This design was run with modified .lib files in place of the original ASAP7 PDK's. Gate delays, capacitances and power were changed (see the excerpt below), so these are not the results of the original ASAP7. The PDK's .lef, .gds and wire RC files are unchanged.

===== src/rtl/score_judge_accumulator.sv =====
// Game statistics accumulator: combo, scores and a restoring-divider accuracy/rank.
// Optional build macro SCORE_BAD_BREAK_EN makes a "bad" judgement break the combo.
module score_judge_accumulator #(
  parameter int W = 32
) (
  input  logic         clk,
  input  logic         rst,
  input  logic         en,
  input  logic         clr,
  input  logic         hit_valid,
  input  logic [1:0]   hit_grade,
  input  logic [1:0]   mod,
  input  logic [3:0]   difficulty,
  output logic [W-1:0] combo,
  output logic [W-1:0] base_score,
  output logic [W-1:0] bonus_score,
  output logic [W-1:0] acc,
  output logic [2:0]   level,
  output logic         stat_valid,
  output logic         busy
);

  localparam int IW = $clog2(W);
  localparam logic [1:0] S_IDLE = 2'd0;
  localparam logic [1:0] S_LOAD = 2'd1;
  localparam logic [1:0] S_DIV  = 2'd2;
  localparam logic [1:0] S_DONE = 2'd3;

  function automatic logic [W-1:0] sat_add(input logic [W-1:0] a, input logic [W-1:0] b);
    logic [W:0] s;
    s = {1'b0, a} + {1'b0, b};
    return s[W] ? {W{1'b1}} : s[W-1:0];
  endfunction

  function automatic logic [2:0] level_of(input logic [W-1:0] q, input logic clean,
                                          input logic empty);
    logic [W+15:0] qw;
    qw = {16'd0, q};
    if (empty) return 3'd0;
    if (clean && qw == (W+16)'(10000)) return 3'd6;
    if (qw >= (W+16)'(9500)) return 3'd5;
    if (qw >= (W+16)'(9000)) return 3'd4;
    if (qw >= (W+16)'(8000)) return 3'd3;
    if (qw >= (W+16)'(7000)) return 3'd2;
    return 3'd1;
  endfunction

  logic [1:0]    state;
  logic [IW-1:0] iter;
  logic          pend;
  logic          miss_seen;
  logic [W-1:0]  notes;
  logic [W-1:0]  raw_sum;

  logic          accept;
  logic          breaks;
  logic [W-1:0]  raw_pts;
  logic [W-1:0]  mod_pts;
  logic [W-1:0]  combo_new;
  logic [6:0]    cap;
  logic [10:0]   bonus_prod;
  logic [W-1:0]  bonus_inc;
  logic [W+6:0]  num_wide;
  logic [W+1:0]  den_wide;
  logic [W-1:0]  num_snap;
  logic [W-1:0]  den_snap;

  logic [W-1:0]  num_p0;
  logic [W-1:0]  den_p0;
  logic          clean_p0;
  logic          empty_p0;
  logic [W-1:0]  rem_p1;
  logic [W-1:0]  quo_p1;
  logic [W:0]    shifted;
  logic          fits;
  logic [W-1:0]  rem_next;
  logic [W-1:0]  quo_next;

  always_comb begin
    accept = hit_valid && en;
    case (hit_grade)
      2'd1:    raw_pts = W'(50);
      2'd2:    raw_pts = W'(100);
      2'd3:    raw_pts = W'(300);
      default: raw_pts = '0;
    endcase
    case (mod)
      2'd1:    mod_pts = raw_pts << 1;
      2'd2:    mod_pts = raw_pts >> 1;
      default: mod_pts = raw_pts;
    endcase
`ifdef SCORE_BAD_BREAK_EN
    breaks = (hit_grade == 2'd0) || (hit_grade == 2'd1);
`else
    breaks = (hit_grade == 2'd0);
`endif
    combo_new  = breaks ? '0 : sat_add(combo, W'(1));
    cap        = (combo_new > W'(64)) ? 7'd64 : combo_new[6:0];
    bonus_prod = 11'(difficulty) * 11'(cap);
    bonus_inc  = breaks ? '0 : W'(bonus_prod);

    // Snapshot operands, clamped so an overflowing product never wraps.
    num_wide = (W+7)'(raw_sum) * (W+7)'(100);
    den_wide = (W+2)'(notes) * (W+2)'(3);
    num_snap = (|num_wide[W+6:W]) ? {W{1'b1}} : num_wide[W-1:0];
    den_snap = (|den_wide[W+1:W]) ? {W{1'b1}} : den_wide[W-1:0];

    // One restoring step: shift in the next numerator bit, subtract if it fits.
    shifted  = {rem_p1, quo_p1[W-1]};
    fits     = shifted >= {1'b0, den_p0};
    rem_next = fits ? W'(shifted - {1'b0, den_p0}) : shifted[W-1:0];
    quo_next = {quo_p1[W-2:0], fits};
  end

  always_ff @(posedge clk) begin
    if (rst || clr) begin
      combo       <= '0;
      base_score  <= '0;
      bonus_score <= '0;
      acc         <= '0;
      level       <= 3'd0;
      notes       <= '0;
      raw_sum     <= '0;
      miss_seen   <= 1'b0;
      pend        <= 1'b0;
      state       <= S_IDLE;
      iter        <= '0;
    end else begin
      // A hit accepted on the start edge keeps the request alive for the next run.
      pend <= accept || (pend && state != S_IDLE);
      if (accept) begin
        notes       <= sat_add(notes, W'(1));
        raw_sum     <= sat_add(raw_sum, raw_pts);
        combo       <= combo_new;
        base_score  <= sat_add(base_score, mod_pts);
        bonus_score <= sat_add(bonus_score, bonus_inc);
        if (hit_grade == 2'd0) miss_seen <= 1'b1;
      end
      case (state)
        S_IDLE: if (pend) state <= S_LOAD;
        S_LOAD: begin
          iter  <= '0;
          state <= S_DIV;
        end
        S_DIV: begin
          iter <= iter + IW'(1);
          if (iter == IW'(W-1)) state <= S_DONE;
        end
        S_DONE: begin
          acc   <= empty_p0 ? '0 : quo_p1;
          level <= level_of(quo_p1, clean_p0, empty_p0);
          state <= S_IDLE;
        end
        default: state <= S_IDLE;
      endcase
    end
  end

  // Divider datapath: snapshot (p0) then iterate remainder/quotient (p1).
  always_ff @(posedge clk) begin
    if (state == S_IDLE && pend) begin
      num_p0   <= num_snap;
      den_p0   <= den_snap;
      clean_p0 <= !miss_seen;
      empty_p0 <= (notes == '0);
    end
    if (state == S_LOAD) begin
      rem_p1 <= '0;
      quo_p1 <= num_p0;
    end else if (state == S_DIV) begin
      rem_p1 <= rem_next;
      quo_p1 <= quo_next;
    end
  end

  assign busy       = pend || (state != S_IDLE);
  assign stat_valid = !busy;

endmodule


===== config.mk =====
export PLATFORM = asap7
export DESIGN_NAME = score_judge_accumulator
export DESIGN_NICKNAME = d
export VERILOG_FILES = /design/src/rtl/score_judge_accumulator.sv
export SDC_FILE = /design/constraint.sdc
export NUM_CORES = 1
export LEC_CHECK = 0
export BC_NLDM_LIB_FILES = /design/modified/asap7sc7p5t_AO_RVT_FF_nldm_211120.lib /design/modified/asap7sc7p5t_INVBUF_RVT_FF_nldm_220122.lib /design/modified/asap7sc7p5t_OA_RVT_FF_nldm_211120.lib /design/modified/asap7sc7p5t_SIMPLE_RVT_FF_nldm_211120.lib /design/modified/asap7sc7p5t_SEQ_RVT_FF_nldm_220123.lib
export BUFFER_PORTS_ARGS = -buffer_cell BUFx2_ASAP7_75t_R
export CAP_MARGIN = 20
export CORE_ASPECT_RATIO = 0.7
export CORE_MARGIN = 1
export CORE_UTILIZATION = 53
export CORNER = BC
export CTS_CLUSTER_DIAMETER = 30
export DETAILED_ROUTE_END_ITERATION = 16
export GPL_ROUTABILITY_DRIVEN = 0
export PLACE_DENSITY = 0.73
export SYNTH_ARGS = -nofsm -noshare
export SYNTH_HDL_FRONTEND = slang
export SYNTH_SLANG_ARGS = --single-unit
export TNS_END_PERCENT = 1

===== constraint.sdc =====
# times in ps, capacitances in fF
create_clock -name clk -period 2440 [get_ports clk]
set_clock_uncertainty 5 [all_clocks]
set_input_delay 732 -clock clk [delete_from_list [all_inputs] [get_ports clk]]
set_output_delay 732 -clock clk [all_outputs]
set_load 1 [all_outputs]

===== asap7_excerpts/config.mk =====
# Excerpt of asap7/config.mk
# The design's config.mk overrides what is set with ?=.
export DONT_USE_CELLS          = *x1p*_ASAP7* *xp*_ASAP7*
export DONT_USE_CELLS          += SDF* ICG*
export IO_PLACER_H             ?= M4
export IO_PLACER_V             ?= M5
export MIN_ROUTING_LAYER       ?= M2
export MIN_CLK_ROUTING_LAYER   ?= M4
export MAX_ROUTING_LAYER       ?= M7

===== asap7_excerpts/tech.lef =====
# Excerpt of asap7/lef/asap7_tech_1x_201209.lef
LAYER M2
  TYPE ROUTING ;
  DIRECTION HORIZONTAL ;
  WIDTH 0.018 ;
  PITCH 0.045 0.036 ;
END M2
LAYER M3
  TYPE ROUTING ;
  DIRECTION VERTICAL ;
  PITCH 0.036 ;
  WIDTH 0.018 ;
END M3
LAYER M4
  TYPE ROUTING ;
  DIRECTION HORIZONTAL ;
  PITCH 0.048 ;
  WIDTH 0.024 ;
END M4
LAYER M5
  TYPE ROUTING ;
  DIRECTION VERTICAL ;
  PITCH 0.048 ;
  WIDTH 0.024 ;
END M5
LAYER M6
  TYPE ROUTING ;
  DIRECTION HORIZONTAL ;
  PITCH 0.064 ;
  WIDTH 0.032 ;
END M6
LAYER M7
  TYPE ROUTING ;
  DIRECTION VERTICAL ;
  PITCH 0.064 ;
  WIDTH 0.032 ;
  TYPE ROUTING ;
  DIRECTION VERTICAL ;
END M7
# Excerpt of asap7/lef/asap7sc7p5t_28_R_1x_220121a.lef
SITE asap7sc7p5t
  CLASS CORE ;
  SIZE 0.054 BY 0.270 ;
END asap7sc7p5t

===== asap7_excerpts/setRC.tcl =====
# Excerpt of asap7/setRC.tcl
# Resistance in kohm and capacitance in fF, per um of wire. Final timing uses extracted values instead.
set_layer_rc -layer M2 -resistance 4.62311E-02 -capacitance 1.84542E-01
set_layer_rc -layer M3 -resistance 3.63251E-02 -capacitance 1.53955E-01
set_layer_rc -layer M4 -resistance 2.03083E-02 -capacitance 1.89434E-01
set_layer_rc -layer M5 -resistance 1.93005E-02 -capacitance 1.71593E-01
set_layer_rc -layer M6 -resistance 1.18619E-02 -capacitance 1.76146E-01
set_layer_rc -layer M7 -resistance 1.25311E-02 -capacitance 1.47030E-01
set_wire_rc -signal -resistance 3.23151E-02 -capacitance 1.73323E-01
set_wire_rc -clock -resistance 5.13971E-02 -capacitance 1.44549E-01

===== asap7_excerpts/modified/cells.lib =====
/* modified .lib (not the original values) */
/* An excerpt, not the whole library; the values are the modified ones that the flow read. Cells:
   for some kinds of gate, the type with the most total area after synthesis of the first run. It
   also covers part of the worst setup path after synthesis of the first run. Some of that path's
   arcs have their delay table, with only the index points near the path's slews and loads. Of an
   arc's conditions, only those that set its delay on the path are kept. The other tables are
   samples, cut to their first index points. Units and nominal conditions, the same in each file,
   are given once. Everything else is left out. */
/* /design/modified/asap7sc7p5t_AO_RVT_FF_nldm_211120.lib (modified) */
library (asap7sc7p5t_AO_RVT_FF_nldm_211120) {
  delay_model : table_lookup;
  capacitive_load_unit (1,ff);
  leakage_power_unit : "1pW";
  time_unit : "1ps";
  voltage_unit : "1V";
  input_threshold_pct_fall : 50;
  input_threshold_pct_rise : 50;
  nom_voltage : 0.77;
  output_threshold_pct_fall : 50;
  output_threshold_pct_rise : 50;
  slew_lower_threshold_pct_fall : 10;
  slew_lower_threshold_pct_rise : 10;
  slew_upper_threshold_pct_fall : 90;
  slew_upper_threshold_pct_rise : 90;
  lu_table_template (delay_template_7x7_x1) {
    variable_1 : input_net_transition;
    variable_2 : total_output_net_capacitance;
  }
  cell (AO21x1_ASAP7_75t_R) {
    area : 0.08748;
    leakage_power () {
      value : 74.6337;
    }
    pin (Y) {
      direction : output;
      function : "(A1 * A2) + (B)";
    }
    pin (A1) {
      direction : input;
      capacitance : 0.471206;
      rise_capacitance : 0.471206;
      fall_capacitance : 0.464814;
    }
    pin (A2) {
      direction : input;
      capacitance : 0.481971;
      rise_capacitance : 0.481971;
      fall_capacitance : 0.481841;
    }
    pin (B) {
      direction : input;
      capacitance : 0.482192;
      rise_capacitance : 0.476382;
      fall_capacitance : 0.482192;
    }
  }
  cell (AOI21x1_ASAP7_75t_R) {
    area : 0.11664;
    pin (Y) {
      direction : output;
      function : "(!A1 * !B) + (!A2 * !B)";
      timing () {
        related_pin : "A2";
        timing_sense : negative_unate;
        timing_type : combinational;
        cell_fall (delay_template_7x7_x1) {
          index_1 ("10, 20, 40");
          index_2 ("0.72, 1.44");
          values ( \
            "8.24566, 10.1299", \
            "9.82583, 11.9558", \
            "11.9328, 14.6146" \
          );
        }
      }
    }
    pin (A1) {
      direction : input;
      capacitance : 0.94224;
      rise_capacitance : 0.929693;
      fall_capacitance : 0.94224;
    }
    pin (A2) {
      direction : input;
      capacitance : 0.828225;
      rise_capacitance : 0.827518;
      fall_capacitance : 0.828225;
    }
    pin (B) {
      direction : input;
      capacitance : 0.943631;
      rise_capacitance : 0.943631;
      fall_capacitance : 0.941739;
    }
  }
}
/* /design/modified/asap7sc7p5t_INVBUF_RVT_FF_nldm_220122.lib (modified) */
library (asap7sc7p5t_INVBUF_RVT_FF_nldm_211120) {
  lu_table_template (delay_template_7x7_x1) {
    variable_1 : input_net_transition;
    variable_2 : total_output_net_capacitance;
  }
  cell (BUFx2_ASAP7_75t_R) {
    area : 0.0729;
    leakage_power () {
      value : 108.723;
    }
    pin (Y) {
      direction : output;
      function : "A";
      timing () {
        related_pin : "A";
        timing_sense : positive_unate;
        timing_type : combinational;
        cell_fall (delay_template_7x7_x1) {
          index_1 ("5, 10, 20, 40");
          index_2 ("5.76, 11.52, 23.04");
          values ( \
            "22.9168, 31.1083, 46.9896", \
            "24.8169, 33.006, 48.9049", \
            "28.5186, 36.6579, 52.548", \
            "34.4341, 42.6802, 58.5907" \
          );
        }
      }
    }
    pin (A) {
      direction : input;
      capacitance : 0.438552;
      rise_capacitance : 0.438552;
      fall_capacitance : 0.438297;
    }
  }
  cell (INVx1_ASAP7_75t_R) {
    area : 0.04374;
    leakage_power () {
      value : 33.5947;
    }
    pin (Y) {
      direction : output;
      function : "!A";
      timing () {
        related_pin : "A";
        timing_sense : negative_unate;
        timing_type : combinational;
        cell_rise (delay_template_7x7_x1) {
          index_1 ("5, 10, 20");
          index_2 ("0.72, 1.44, 2.88");
          values ( \
            "6.48656, 8.95298, 13.7826", \
            "8.33247, 11.0532, 15.8611", \
            "10.9448, 14.5588, 20.2536" \
          );
        }
      }
    }
    pin (A) {
      direction : input;
      capacitance : 0.772599;
      rise_capacitance : 0.772556;
      fall_capacitance : 0.772599;
    }
  }
}
/* /design/modified/asap7sc7p5t_OA_RVT_FF_nldm_211120.lib (modified) */
library (asap7sc7p5t_OA_RVT_FF_nldm_211120) {
  lu_table_template (delay_template_7x7_x1) {
    variable_1 : input_net_transition;
    variable_2 : total_output_net_capacitance;
  }
  power_lut_template (power_template_7x7_x1) {
    variable_1 : input_transition_time;
    variable_2 : total_output_net_capacitance;
  }
  cell (OA21x2_ASAP7_75t_R) {
    area : 0.10206;
    leakage_power () {
      value : 98.2662;
    }
    pin (Y) {
      direction : output;
      function : "(A1 * B) + (A2 * B)";
      timing () {
        related_pin : "A2";
        timing_sense : positive_unate;
        timing_type : combinational;
        cell_fall (delay_template_7x7_x1) {
          index_1 ("10, 20, 40");
          index_2 ("1.44, 2.88");
          values ( \
            "29.0778, 32.9478", \
            "33.8476, 37.7364", \
            "41.3055, 45.3563" \
          );
        }
      }
      internal_power () {
        related_pin : "B";
        when : "(!A1 * A2)";
        rise_power (power_template_7x7_x1) {
          index_1 ("5, 10");
          index_2 ("1.44, 2.88");
          values ( \
            "0.210045, 0.219765", \
            "0.204337, 0.213413" \
          );
        }
      }
    }
    pin (A1) {
      direction : input;
      capacitance : 0.698743;
      rise_capacitance : 0.689436;
      fall_capacitance : 0.698743;
    }
    pin (A2) {
      direction : input;
      capacitance : 0.732794;
      rise_capacitance : 0.732794;
      fall_capacitance : 0.732716;
    }
    pin (B) {
      direction : input;
      capacitance : 0.719043;
      rise_capacitance : 0.719043;
      fall_capacitance : 0.711055;
    }
  }
}
/* /design/modified/asap7sc7p5t_SIMPLE_RVT_FF_nldm_211120.lib (modified) */
library (asap7sc7p5t_SIMPLE_RVT_FF_nldm_250407) {
  lu_table_template (delay_template_7x7) {
    variable_1 : input_net_transition;
    variable_2 : total_output_net_capacitance;
  }
  power_lut_template (power_template_7x7) {
    variable_1 : input_transition_time;
    variable_2 : total_output_net_capacitance;
  }
  cell (AND3x1_ASAP7_75t_R) {
    area : 0.08748;
    cell_leakage_power : 60.6134;
    leakage_power () {
      value : 60.6134;
    }
    pin (Y) {
      direction : output;
      function : "(A * B * C)";
    }
    pin (A) {
      direction : input;
      capacitance : 0.581457;
      rise_capacitance : 0.580656;
      fall_capacitance : 0.581457;
    }
    pin (B) {
      direction : input;
      capacitance : 0.545078;
      rise_capacitance : 0.545078;
      fall_capacitance : 0.535136;
    }
    pin (C) {
      direction : input;
      capacitance : 0.574421;
      rise_capacitance : 0.574421;
      fall_capacitance : 0.563795;
    }
  }
  cell (AND4x1_ASAP7_75t_R) {
    area : 0.10206;
    pin (Y) {
      direction : output;
      function : "(A * B * C * D)";
      timing () {
        related_pin : "B";
        timing_sense : positive_unate;
        timing_type : combinational;
        cell_rise (delay_template_7x7) {
          index_1 ("5, 10");
          index_2 ("2.88, 5.76");
          values ( \
            "48.2685, 62.7033", \
            "49.8213, 64.2558" \
          );
        }
      }
    }
    pin (A) {
      direction : input;
      capacitance : 0.585255;
      rise_capacitance : 0.584185;
      fall_capacitance : 0.585255;
    }
    pin (B) {
      direction : input;
      capacitance : 0.546335;
      rise_capacitance : 0.546335;
      fall_capacitance : 0.536951;
    }
    pin (C) {
      direction : input;
      capacitance : 0.544779;
      rise_capacitance : 0.544779;
      fall_capacitance : 0.534562;
    }
    pin (D) {
      direction : input;
      capacitance : 0.56075;
      rise_capacitance : 0.56075;
      fall_capacitance : 0.549885;
    }
  }
  cell (FAx1_ASAP7_75t_R) {
    area : 0.20412;
    pin (CON) {
      direction : output;
      function : "(!A * !B) + (!A * !CI) + (!B * !CI)";
      timing () {
        related_pin : "A";
        timing_sense : negative_unate;
        timing_type : combinational;
        when : "(!B * CI)";
        cell_fall (delay_template_7x7) {
          index_1 ("10, 20, 40");
          index_2 ("0.72, 1.44, 2.88");
          values ( \
            "20.066, 24.908, 34.4789", \
            "23.1062, 28.195, 37.7747", \
            "27.5, 33.2798, 43.8103" \
          );
        }
      }
    }
    pin (SN) {
      direction : output;
      function : "(A * B * !CI) + (A * !B * CI) + (!A * B * CI) + (!A * !B * !CI)";
    }
    pin (A) {
      direction : input;
      capacitance : 1.57333;
      rise_capacitance : 1.57333;
      fall_capacitance : 1.57188;
    }
    pin (B) {
      direction : input;
      capacitance : 1.72632;
      rise_capacitance : 1.72381;
      fall_capacitance : 1.72632;
    }
    pin (CI) {
      direction : input;
      capacitance : 1.27149;
      rise_capacitance : 1.26976;
      fall_capacitance : 1.27149;
    }
  }
  cell (MAJx2_ASAP7_75t_R) {
    area : 0.13122;
    cell_leakage_power : 123.116;
    leakage_power () {
      value : 123.116;
    }
    pin (Y) {
      direction : output;
      function : "(A * B) + (A * C) + (B * C)";
    }
    pin (A) {
      direction : input;
      capacitance : 0.508269;
      rise_capacitance : 0.508269;
      fall_capacitance : 0.508033;
    }
    pin (B) {
      direction : input;
      capacitance : 0.963039;
      rise_capacitance : 0.95453;
      fall_capacitance : 0.963039;
    }
    pin (C) {
      direction : input;
      capacitance : 0.829336;
      rise_capacitance : 0.827373;
      fall_capacitance : 0.829336;
    }
  }
  cell (NAND2x1_ASAP7_75t_R) {
    area : 0.08748;
    cell_leakage_power : 122.678;
    leakage_power () {
      value : 122.678;
    }
    pin (Y) {
      direction : output;
      function : "(!A) + (!B)";
      timing () {
        related_pin : "A";
        timing_sense : negative_unate;
        timing_type : combinational;
        cell_rise (delay_template_7x7) {
          index_1 ("5, 10");
          index_2 ("0.72, 1.44");
          values ( \
            "10.4692, 13.1722", \
            "12.6819, 15.4011" \
          );
        }
      }
    }
    pin (A) {
      direction : input;
      capacitance : 0.927923;
      rise_capacitance : 0.927923;
      fall_capacitance : 0.898967;
    }
    pin (B) {
      direction : input;
      capacitance : 0.929273;
      rise_capacitance : 0.927888;
      fall_capacitance : 0.929273;
    }
  }
  cell (NOR2x1_ASAP7_75t_R) {
    area : 0.08748;
    cell_leakage_power : 55.5062;
    leakage_power () {
      value : 55.5062;
    }
    pin (Y) {
      direction : output;
      function : "(!A * !B)";
      timing () {
        related_pin : "B";
        timing_sense : negative_unate;
        timing_type : combinational;
        cell_rise (delay_template_7x7) {
          index_1 ("20, 40, 80");
          index_2 ("0.72, 1.44, 2.88");
          values ( \
            "13.0398, 17.0206, 23.4068", \
            "16.427, 21.6013, 29.9401", \
            "20.8664, 27.6409, 38.6493" \
          );
        }
      }
    }
    pin (A) {
      direction : input;
      capacitance : 0.806186;
      rise_capacitance : 0.779035;
      fall_capacitance : 0.806186;
    }
    pin (B) {
      direction : input;
      capacitance : 0.817101;
      rise_capacitance : 0.817101;
      fall_capacitance : 0.81565;
    }
  }
  cell (OR3x1_ASAP7_75t_R) {
    area : 0.08748;
    cell_leakage_power : 80.8154;
    leakage_power () {
      value : 80.8154;
    }
    pin (Y) {
      direction : output;
      function : "(A) + (B) + (C)";
    }
    pin (A) {
      direction : input;
      capacitance : 0.53603;
      rise_capacitance : 0.53603;
      fall_capacitance : 0.535023;
    }
    pin (B) {
      direction : input;
      capacitance : 0.502813;
      rise_capacitance : 0.493197;
      fall_capacitance : 0.502813;
    }
    pin (C) {
      direction : input;
      capacitance : 0.52994;
      rise_capacitance : 0.519194;
      fall_capacitance : 0.52994;
    }
  }
  cell (OR5x1_ASAP7_75t_R) {
    area : 0.11664;
    pin (Y) {
      direction : output;
      function : "(A) + (B) + (C) + (D) + (E)";
      timing () {
        related_pin : "E";
        timing_sense : positive_unate;
        timing_type : combinational;
        cell_fall (delay_template_7x7) {
          index_1 ("20, 40, 80");
          index_2 ("1.44, 2.88, 5.76");
          values ( \
            "64.3243, 73.2945, 88.0529", \
            "68.4873, 77.4667, 92.28", \
            "73.8981, 83.1471, 98.1713" \
          );
        }
      }
    }
    pin (A) {
      direction : input;
      capacitance : 0.465219;
      rise_capacitance : 0.465219;
      fall_capacitance : 0.463658;
    }
    pin (B) {
      direction : input;
      capacitance : 0.428432;
      rise_capacitance : 0.419089;
      fall_capacitance : 0.428432;
    }
    pin (C) {
      direction : input;
      capacitance : 0.426789;
      rise_capacitance : 0.416992;
      fall_capacitance : 0.426789;
    }
    pin (D) {
      direction : input;
      capacitance : 0.427122;
      rise_capacitance : 0.416564;
      fall_capacitance : 0.427122;
    }
    pin (E) {
      direction : input;
      capacitance : 0.460552;
      rise_capacitance : 0.449322;
      fall_capacitance : 0.460552;
    }
  }
  cell (XNOR2x2_ASAP7_75t_R) {
    area : 0.16038;
    cell_leakage_power : 118.861;
    leakage_power () {
      value : 118.861;
    }
    pin (Y) {
      direction : output;
      function : "(A * B) + (!A * !B)";
      timing () {
        related_pin : "B";
        timing_sense : positive_unate;
        timing_type : combinational;
        when : "A";
        cell_fall (delay_template_7x7) {
          index_1 ("10, 20");
          index_2 ("1.44, 2.88, 5.76");
          values ( \
            "35.9148, 40.6255, 48.405", \
            "39.8252, 44.51, 52.3137" \
          );
        }
      }
      internal_power () {
        related_pin : "B";
        rise_power (power_template_7x7) {
          index_1 ("5, 10, 20");
          index_2 ("1.44, 2.88");
          values ( \
            "0.960945, 0.97611", \
            "0.951765, 0.966023", \
            "0.9462, 0.960743" \
          );
        }
      }
    }
    pin (A) {
      direction : input;
      capacitance : 1.09306;
      rise_capacitance : 1.08659;
      fall_capacitance : 1.09306;
    }
    pin (B) {
      direction : input;
      capacitance : 1.02448;
      rise_capacitance : 1.02448;
      fall_capacitance : 0.927399;
    }
  }
}
/* /design/modified/asap7sc7p5t_SEQ_RVT_FF_nldm_220123.lib (modified) */
library (asap7sc7p5t_SEQ_RVT_FF_nldm_220123) {
  lu_table_template (delay_template_7x7) {
    variable_1 : input_net_transition;
    variable_2 : total_output_net_capacitance;
  }
  power_lut_template (passive_power_template_7x1) {
    variable_1 : input_transition_time;
  }
  cell (DFFHQNx1_ASAP7_75t_R) {
    area : 0.2916;
    leakage_power () {
      value : 201.935;
    }
    pin (QN) {
      direction : output;
      function : "IQN";
      timing () {
        related_pin : "CLK";
        timing_sense : non_unate;
        timing_type : rising_edge;
        cell_rise (delay_template_7x7) {
          index_1 ("5, 10");
          index_2 ("0.72, 1.44");
          values ( \
            "34.0924, 37.4571", \
            "35.6811, 39.0055" \
          );
        }
      }
    }
    pin (CLK) {
      direction : input;
      capacitance : 0.459369;
      rise_capacitance : 0.455355;
      fall_capacitance : 0.459369;
      internal_power () {
        when : "(!D * !QN)";
        fall_power (passive_power_template_7x1) {
          index_1 ("5, 10");
          values ( \
            "0.963518, 0.955741" \
          );
        }
      }
    }
    pin (D) {
      direction : input;
      capacitance : 0.546788;
      rise_capacitance : 0.546788;
      fall_capacitance : 0.544945;
    }
    ff (IQN,IQNN) {
      clocked_on : "CLK";
      next_state : "!D";
    }
  }
}

Results with the modified .lib:
# After elaboration in Yosys (flattened, before gate mapping)
# Cells that the tools add are included.
# classes
n_addsub	7
mul	3
n_div	0
order_cmp	6
eq_ne	12
shift	0
n_mux	69
n_bitwise	0
reduce_logical	18
# ops
op	count
$mux 32	10
$add 32x1->33 const B	2
$add 32x32->33	2
$ge 32x13->1 const B	2
$ge 32x14->1 const B	2
$pmux 32 s2	1
$mux 3	17
$mul 32x5->37 const B	1
$mul 32x2->34 const B	1
$add 32x11->33	1
$ge 33x32->1	1
$mux 1	33
$eq 32x14->1 const B	1
$gt 32x7->1 const B	1
$logic_not 32->1	1
$sub 32x32->32	1
$pmux 9 s3	1
$mul 4x7->11	1
$mux 11	1
$eq 2x2->1 const B	5
$pmux 5 s2	1
$pmux 2 s4	1
$mux 7	1
$reduce_or 7->1	1
12 further kinds	26
# totals
reg_bits	334
latch_bits	0
ram_bits	0
mem_bits_ro	0
out_inout_bits	133
word_cells	133
n_memories	0

# Logic depth before layout (Yosys ltp)
# Gate-level depths: netlist of the first run.
# depth
ltp_word	34
mapped_depth	36
depth_no_buf	34

# Worst setup path after synthesis of the first run
# No wires, ideal clock.
# synth_timing
path_kind	input to register
start	input hit_grade[0]
end	register bonus_score[25]
setup_ps	10.9
arrival_ps	1735.6
setup_slack_ps	688.5
stages	25
cell_sequence	BUFx2 > OR2x2 > BUFx4f > BUFx2 > BUFx2 > OAI21x1 > AO31x2 > AND4x1 > AND2x2 > AND3x1 > FAx1 > FAx1 > XOR2x2 > OAI21x1 > NOR2x1 > AOI21x1 > MAJx2 > OA21x2 > XNOR2x2 > MAJx2 > OA31x2 > MAJx2 > OR5x1 > XNOR2x1 > OA21x2
# synth_via
elab_chain_cells	8
# synth_lines
element	line	text
start, declared	11	input logic [1:0] hit_grade,
$logic_not 2->1 *	95	breaks = (hit_grade == 2'd0);
$mux 32	97	combo_new = breaks ? '0 : sat_add(combo, W'(1));
$gt 32x7->1	98	cap = (combo_new > W'(64)) ? 7'd64 : combo_new[6:0];
$mux 7	98	
$mul 4x7->11	99	bonus_prod = 11'(difficulty) * 11'(cap);
$mux 11 *	100	bonus_inc = breaks ? '0 : W'(bonus_prod);
$add 32x11->33 *	31	s = {1'b0, a} + {1'b0, b};
$mux 32 *	32	return s[W] ? {W{1'b1}} : s[W-1:0];
end signal, assigned	136	bonus_score <= sat_add(bonus_score, bonus_inc);
end, declared	16	output logic [W-1:0] bonus_score,
# Mark *: on every way between the ends. The rest lies on a longest branch, timed or not.
# A chain may end at the register's enable or synchronous reset.

# Worst setup path after layout of the first run
# layout_timing
start	input hit_grade[1]
end	register bonus_score[20]
# The elaborated chain is that of the path after synthesis.

# The excerpt's cells in the synthesized netlist of the first run
# synth_cell_usage
cell	count	total_area_um2
DFFHQNx1	333	97.103
XNOR2x2	293	46.991
OA21x2	211	21.535
BUFx2	239	17.423
NAND2x1	193	16.884
INVx1	374	16.359
OR3x1	155	13.559
NOR2x1	149	13.035
AO21x1	147	12.860
MAJx2	90	11.810
AND3x1	125	10.935
FAx1	21	4.287
OR5x1	28	3.266
AND4x1	31	3.164
AOI21x1	26	3.033
types not in the excerpt (32)	812	99.669
all cells	3227	391.910

# Cell delays on the worst setup path before layout of the first run
# No wires, ideal clock.
# synth_launch
path_kind	input to register
input_arrival_ps	732.0
# synth_arcs
cell	pins	edge_in_out	input_transition_ps	load_fF	arc_delay_ps	t_out_ps
BUFx2	A->Y	fall->fall	0.0	6.48	22.0	754.0
OR2x2	A->Y	fall->fall	22.4	0.83	33.8	787.8
BUFx4f	A->Y	fall->fall	11.7	5.11	19.7	807.5
BUFx2	A->Y	fall->fall	11.5	5.82	25.5	833.0
BUFx2	A->Y	fall->fall	20.6	10.23	35.0	868.0
OAI21x1	B->Y	fall->rise	33.2	1.68	18.9	886.9
AO31x2	B->Y	rise->rise	29.1	0.55	26.2	913.1
AND4x1	B->Y	rise->rise	9.2	3.97	55.1	968.2
AND2x2	A->Y	rise->rise	50.3	5.15	46.2	1014.4
AND3x1	B->Y	rise->rise	34.3	1.57	42.3	1056.7
FAx1	A->CON	rise->fall	25.0	2.21	34.7	1091.4
FAx1	CON->SN	fall->rise	52.0	1.57	38.5	1129.9
(+2 left out)	--	--	--	--	--	--
OAI21x1	B->Y	rise->fall	23.2	0.82	16.5	1333.6
NOR2x1	B->Y	fall->rise	29.9	1.31	18.5	1352.1
AOI21x1	A2->Y	rise->fall	23.8	0.83	10.6	1362.7
MAJx2	C->Y	fall->fall	17.7	3.21	41.7	1404.3
OA21x2	A1->Y	fall->fall	21.7	0.93	31.3	1435.6
XNOR2x2	B->Y	fall->fall	11.2	4.26	44.8	1480.4
MAJx2	B->Y	fall->fall	29.2	0.62	41.9	1522.3
OA31x2	B1->Y	fall->fall	11.2	1.76	34.5	1556.8
MAJx2	C->Y	fall->fall	16.7	4.40	44.1	1600.9
OR5x1	E->Y	fall->fall	26.4	1.72	67.4	1668.3
XNOR2x1	B->Y	fall->fall	29.4	0.73	35.6	1703.9
OA21x2	A2->Y	fall->fall	20.7	0.54	31.7	1735.6
# synth_capture
arrival_ps	1735.6
t_required_ps	2424.1
setup_slack_ps	688.5

Results with the modified .lib:
==> metrics.md, run 1 <==
| Metric | Value |
|---|---|
| Status | `complete, no violations` |
| Slowest CP cell | `FAx1` |
| Peak supply drop | `1.87 mV` |
| Crit end category | `flop` |
| Grt M4 use | `under 10%` |
| Initial Util | `between 50% and 60%` |
| Cell area after layout | `roughly 400 sq um` |
| Ys Warns | `1` |
| M2 track demand over resource | `29.4%` |
| Crit path DAT | `around 2000 ps` |
| CTS max path bufs | `3` |
| RSZ-0062 raised after global routing | `no` |
| Average wire per standard cell | `about 2.3 um` |
| Vias in the first global route | `between 20k and 25k` |
| DR iter-0 viols | `850` |
| Post-synth top flop | `DFFHQNx1` |
| Number of buffers and inverters on the critical path | `2` |
| Relative slew margins | `12.9%` |
| Hold Vio Cnt, Final | `0` |
| Crit path time final | `approximately 1900 ps` |
| LEAKAGE | `~290 nW` |
| Root buf cell | `BUFx8` |
| Die area | `around 850 sq um` |
| Detailed Routing Iterations Pass 1 | `4` |
| N_diodes | `0` |
| Total GRT Usage | `about a tenth` |
| I/O pin count | `~150` |
| GRT Residual Overflow | `0` |
| Post-synthesis sequential area ratio | `roughly a quarter` |
| TritonCTS Buffers | `22` |
| Synthesized area per cell | `0.121 sq um` |
| Vias | `28.0k` |
| Drt drc | `0` |
| Skew-Pair Late Insertion Delay | `approximately 80 ps` |
| # hold bufs at CTS | `0` |
| Share of async-settable or async-resettable flops after synthesis | `0%` |
| Net Count, Synth | `between 3k and 4k` |
| HP Class | `flop to flop` |
| CTS tree | `done` |
| Post-cts gate resize count | `0` |
| Max-cap violations | `0` |
| Slew Limit Fails | `0` |
| CP Launch Type | `primary input` |
| DP HPWL | `a little under 6000 um` |
| Remaining antenna violation count | `0` |
| Critical path's largest stage delay | `roughly 140 ps` |
| Post-CTS Setup Inserts | `0` |
| Total routed wirelength | `around 7800 um` |
| PD cells | `1810 mW/mm^2` |
| Final Setup Violations | `0` |
| M3 GRT Util | `19.0%` |
| Clock Sink Count | `~330` |
| Register area | `97.1 sq um` |
| Crit-path cells | `BUFx2, OR2x2, OA211x2, OA21x2, OR4x1, OR4x2, FAx1, INVx1, FAx1, AND2x2, MAJx2, AOI21x1, MAJx2, OA21x2, XNOR2x2, NOR2x1, MAJx2, OA21x2, NAND2x1, OR2x2, OA211x2` |
| Crit Path Class | `primary input to flop` |
| DIE HEIGHT | `roughly 25 um` |
| Commonest non-fill, non-tap cell in the layout | `INVx1` |
| # rows | `a little over 80` |
| Vias/cell | `just over 8` |
| Cell Area, Synth | `just under 400 sq um` |
| Final nets | `around 3.2k` |
| Largest net degree at the start of global routing | `80` |
| Core area | `approximately 730 sq um` |
| Yosys cell types | `47` |
| Final setup TNS | `0 ps` |
| Fin Hold WS | `about 30 ps` |
| CP Max Fanout | `44` |
| First-pass GRT wire length | `approximately 12000 um` |
| Area growth syn-to-layout | `1.66%` |
| Post-Synthesis Cells | `3227` |
| Port bufs | `about 150` |
| Clk slew on worst S/H paths | `12 ps` |
| Area after DPL | `between 300 and 400 sq um` |
| Fill count | `between 3k and 4k` |
| Most frequent cells in the layout | `INVx1 (374), DFFHQNx1 (332), XNOR2x2 (293), OA21x2 (211), NAND2x1 (190)` |
| Final period util | `roughly four fifths` |
| Flops & latches, synth | `333` |
| Critical path's top delay family | `simple AND/OR/NAND/NOR gates` |
| Worst EP required | `between 2000 and 3000 ps` |
| Highest Clock Rate | `between 500 and 600 MHz` |
| Fraction of layout cells with a size suffix above 1 | `between 30% and 40%` |
| Most used routing layer | `M2` |
| H-tree levels | `1` |
| Area occupied by multi-input gates | `about 260 sq um` |
| Width of the die | `about 35 um` |
| Least-Margin Pin Slew | `between 200 and 300 ps` |
[cell usage after synthesis, drive strengths merged (14+ instances only)]
cell    number  area (sq um)
AND4        31          3.16
AO21       147          12.9
OR5         28          3.27
OA31        14          3.06
FA          21          4.29
XNOR2      298          47.9
OA21       211          21.5
OR3        162          14.3
AOI21       26          3.03
NOR2       149          13.0
DFFHQN     333          97.1
AO221       24          3.50
OR4         75          7.81
AO32        18          2.10
BUF        259          19.9
OAI22       36          5.25
XOR2        54          8.66
OA211      150          17.5
INV        374          16.4
AO22        20          2.62
MAJ         90          11.8
OAI21       70          8.16
AOI22       66          9.62
NAND2      193          16.9
OR2         82          7.23
AND3       125          10.9
AND2       110          9.62
[per-layer routing]
| metal | vias up | routed length (um) | part of all wire (%) |
|---|---|---|---|
| M2 | 15359 | 3460 | 44 |
| M6 | 0 | 0 | 0 |
| M5 | 2 | 129 | 1.6 |
| M7 | - | 0 | 0 |
| M4 | 151 | 798 | 10 |
| M1 | 10818 | - | - |
| M3 | 1715 | 3450 | 44 |
[worst paths after layout]
| kind | end | start | slack, ps | cells after the start |
|---|---|---|---|---|
| max reg2reg | bonus_score[20]$_SDFFE_PP0P_ | combo[13]$_SDFFE_PP0P_ | 1028 | 23 |
| min reg2reg | num_p0[23]$_SDFFCE_PP1P_ | num_p0[23]$_SDFFCE_PP1P_ | 31 | 1 |
| max | bonus_score[20]$_SDFFE_PP0P_ | hit_grade[1] | 523 | 21 |
| min | num_p0[23]$_SDFFCE_PP1P_ | num_p0[23]$_SDFFCE_PP1P_ | 31 | 1 |
[through the flow]
| step | instances | total power [W] | setup slack (ps) | util [%] |
|---|---|---|---|---|
| finish | 3372 | 0.000722 | 523 | 54.8 |
| global route | 3372 | 0.000740 | 481 | 54.8 |
| CTS | 3372 | 0.000723 | 547 | 54.8 |
| detailed placement | 3333 | 0.000559 | 464 | 53.6 |
| global placement | 3333 | 0.000556 | 483 | 53.6 |
| floorplan | 3227 | 0.000545 | 688 | - |
[where the power goes]
group | internal (W) | switching, W | leakage [nW]
registers | 0.000321 | 0.0000321 | 71.5
logic | 0.000105 | 0.0000940 | 213
clock network | 0.0000997 | 0.0000704 | 9.91
total | 0.000526 | 0.000196 | 294
[registers in the layout, summed over array words and instances, names as in the netlist]
register and cells:
quo_p1 32, level 3, bonus_score 32, empty_p0 1
miss_seen 1, combo 32, notes 32, pend 1
acc 32, state 2, den_p0 32, raw_sum 32
rem_p1 32, clean_p0 1, base_score 32, iter 5
num_p0 31
[cell families after synthesis]
logic type | after synthesis | synth area share (%)
and+or+nand+nor | 977 | 22.8
AOI/OAI and AO/OA | 821 | 24.6
buffers and inverters | 633 | 9.25
xor gates and xnor gates | 352 | 14.4
DFF | 333 | 24.8
adders and majority gates | 111 | 4.11
[area by class of cell]
cell class              instances  share of cell area [%]
inverters                     374                    4.11
clock buffers                  31                    1.95
multi-input cells            2261                    65.0
clock inverters                 8                   0.150
well taps                     208                    1.52
repair buffers                157                    2.92
flip-flops and latches        333                    24.4
Power figures use the tool's default switching activity.
==> run 2: changes to the inputs <==
--- a/config.mk
+++ b/config.mk
@@ -15,7 +15,7 @@
 export CTS_CLUSTER_DIAMETER = 30
 export DETAILED_ROUTE_END_ITERATION = 16
 export GPL_ROUTABILITY_DRIVEN = 0
-export PLACE_DENSITY = 0.73
+export PLACE_DENSITY = 0.75
 export SYNTH_ARGS = -nofsm -noshare
 export SYNTH_HDL_FRONTEND = slang
 export SYNTH_SLANG_ARGS = --single-unit
==> constraint.sdc (replaced) <==
# times in ps, capacitances in fF
create_clock -name clk -period 1626 [get_ports clk]
set_clock_uncertainty 5 [all_clocks]
set_input_delay 487.8 -clock clk [delete_from_list [all_inputs] [get_ports clk]]
set_output_delay 487.8 -clock clk [all_outputs]
set_load 1 [all_outputs]
Results with the modified .lib:
==> run 2 against run 1 <==
- register-to-register slack lost 790 ps
- wire length grew 2.0%
- cell count grew 0.12%
- worst setup slack lost 490 ps
- via count grew 1.1%
- first-iteration DRC count shrank 5.8%
- critical path type unchanged
- sequential cell count is the same
- global-route usage grew 0.20 points
- power grew 52%
- final area grew 0.29%
- critical endpoint is now bonus_score[26]$_SDFFE_PP0P_
- combinational power grew 49%
==> metrics.md, run 2 (synthesized netlist as in run 1, its figures left out) <==
| Metric | Value |
|---|---|
| Status | `complete, no violations` |
| # rows | `83 (unchanged)` |
| Peak supply drop | `2.63 mV (+40%)` |
| Average wire per standard cell | `2.37 um (+1.8%)` |
| Area growth syn-to-layout | `1.95%` |
| Final Setup Violations | `0 (unchanged)` |
| Clk slew on worst S/H paths | `13 ps (about the same)` |
| Drt drc | `0 (unchanged)` |
| Crit-path cells | `BUFx2, OR2x2, OA211x2, OA21x2, OR4x1, OR4x2, FAx1, INVx1, FAx1, AND2x2, MAJx2, AOI21x1, MAJx2, OA21x2, XNOR2x2, NOR2x1, MAJx2, OA21x2, NAND2x1, OR2x2, OA211x2` |
| Crit path time final | `1594 ps` |
| Internal | `0.000798 W (+52%)` |
| Slowest CP cell | `FAx1` |
| DR iter-0 viols | `801 (-5.8%)` |
| Switching share of total power | `27.1% (-0.12 points)` |
| DP Cell Count | `3338 (+0.15%)` |
| Skew-Pair Late Insertion Delay | `83 ps (about the same)` |
| Crit path DAT | `1658 ps (-319 ps)` |
| Vias/cell | `8.40 (+1.0%)` |
| Least-Margin Pin Slew | `205 ps (-74.3 ps)` |
| Fill count | `3615 (+0.083%)` |
| Total GRT Usage | `10.8% (+0.20 points)` |
| Root buf cell | `BUFx8` |
| Highest Clock Rate | `approximately 630 MHz` |
| Clock Sink Count | `333 (unchanged)` |
| GRT Residual Overflow | `0 (unchanged)` |
| CP Launch Type | `primary input` |
| I/O pin count | `146 (unchanged)` |
| Max-cap violations | `0 (unchanged)` |
| Hold path cells | `1 (unchanged)` |
| Fraction of layout cells with a size suffix above 1 | `39.5% (+0.076 points)` |
| Port bufs | `145 (unchanged)` |
| Seq pwr share | `48.4% (-0.4 points)` |
| Core area | `727 sq um (unchanged)` |
| Total power | `0.00109 W (+52%)` |
| Width of the die | `34.5 um (unchanged)` |
| LEAKAGE | `296 nW (+0.50%)` |
| Fin util | `54.9% (+0.16 points)` |
| Hold Vio Cnt, Final | `0 (unchanged)` |
| Layout Cells excl Fill | `3376 (+0.12%)` |
| Clock share of power | `24.3% (+0.8 points)` |
| Worst-case reg-to-reg path depth | `23 (unchanged)` |
| Post-CTS Setup Inserts | `0 (unchanged)` |
| CTS tree | `done` |
| DIE HEIGHT | `24.8 um (unchanged)` |
| Net switching power | `0.000296 W (+51%)` |
| First-pass GRT wire length | `12600 um (+1.6%)` |
| Crit end category | `flop` |
| Critical path's largest stage delay | `150 ps (+5 ps)` |
| CTS max path bufs | `3 (unchanged)` |
| H-tree levels | `1 (unchanged)` |
| Comb pwr share | `27.3% (-0.3 points)` |
| Slew Limit Fails | `0 (unchanged)` |
| Relative slew margins | `36.1% (+23 points)` |
| Commonest non-fill, non-tap cell in the layout | `INVx1` |
| Final period util | `98.0%` |
| CP Max Fanout | `21 (-52%)` |
| Largest net degree at the start of global routing | `102 (+28%)` |
| N_diodes | `0 (unchanged)` |
| Final nets | `3188 (+0.16%)` |
| DP HPWL | `5970 um (+2.7%)` |
| Total routed wirelength | `7990 um (+2.0%)` |
| Initial Util | `53.9% (unchanged)` |
| Vias | `28.4k (+1.1%)` |
| HP Class | `flop to flop` |
| Detailed Routing Iterations Pass 1 | `4 (unchanged)` |
| Crit Path Class | `primary input to flop` |
| RSZ-0062 raised after global routing | `no` |
| Worst EP required | `1690 ps (-811 ps)` |
| Post-cts gate resize count | `0 (unchanged)` |
| TritonCTS Buffers | `22 (unchanged)` |
| Most frequent cells in the layout | `INVx1 (374), DFFHQNx1 (332), XNOR2x2 (293), OA21x2 (211), NAND2x1 (190)` |
| PD cells | `2740 mW/mm^2 (+51%)` |
| # hold bufs at CTS | `0 (unchanged)` |
| Remaining antenna violation count | `0 (unchanged)` |
| Die area | `854 sq um (unchanged)` |
| Vias in the first global route | `24.8k (+0.35%)` |
run 2: worst max-delay path, delay by kind of cell:
kind            cells  cell delay [ps]
fa+ha+maj           5              325
buf+inv             2               47
simple gates        7              470
compound gates      6              261
xor+xnor            1               50
run 2: layout make-up:
class / instances / area (sq um) / share of cell area, %
clock buffers: 31 / 8.22 / 2.06
clock inverters: 7 / 0.729 / 0.182
inverters: 374 / 16.4 / 4.09
multi-input cells: 2261 / 259 / 64.8
flip-flops and latches: 333 / 97.1 / 24.3
well taps: 208 / 6.07 / 1.52
repair buffers: 162 / 12.2 / 3.05
run 2: power groups by stage:
stage          combinational, W  clock, W  sequential (W)
3_5_place_dp           0.000297         0        0.000542
4_1_cts                0.000298  0.000268        0.000529
5_1_grt                0.000312  0.000278        0.000532
2_1_floorplan          0.000299         0        0.000519
3_3_place_gp           0.000293         0        0.000541
6_report               0.000299  0.000266        0.000530
run 2: metrics by stage:
stage | setup TNS [ps] | hold slack [ps] | worst slack (ps) | instance area, sq um
global placement | -173 | 30.2 | -25.0 | 391
detailed placement | -660 | 30.1 | -44.5 | 391
CTS | 0 | 30.7 | 45.9 | 400
global route | 0 | 31.8 | 6.20 | 400
floorplan | 0 | 28.7 | 119 | 392
finish | 0 | 30.4 | 31.7 | 400
run 2: metal layers:
layer  GRT usage (%)  vias to the layer above  wire length, um
M6                 0                        0                4
M1                 -                    10831                -
M2              30.0                    15587             3440
M5              1.07                        4              118
M3              19.5                     1795             3520
M4              2.28                      145              907
M7                 0                        -                0
run 2: worst paths after layout:
| path | from | end | slack, ps |
|---|---|---|---|
| worst max-delay path | hit_grade[1] | bonus_score[26]$_SDFFE_PP0P_ | 32 |
| worst min-delay path | num_p0[22]$_SDFFCE_PP1P_ | num_p0[22]$_SDFFCE_PP1P_ | 30 |
| worst max register to register | combo[13]$_SDFFE_PP0P_ | bonus_score[26]$_SDFFE_PP0P_ | 239 |
| worst min register to register | num_p0[22]$_SDFFCE_PP1P_ | num_p0[22]$_SDFFCE_PP1P_ | 30 |
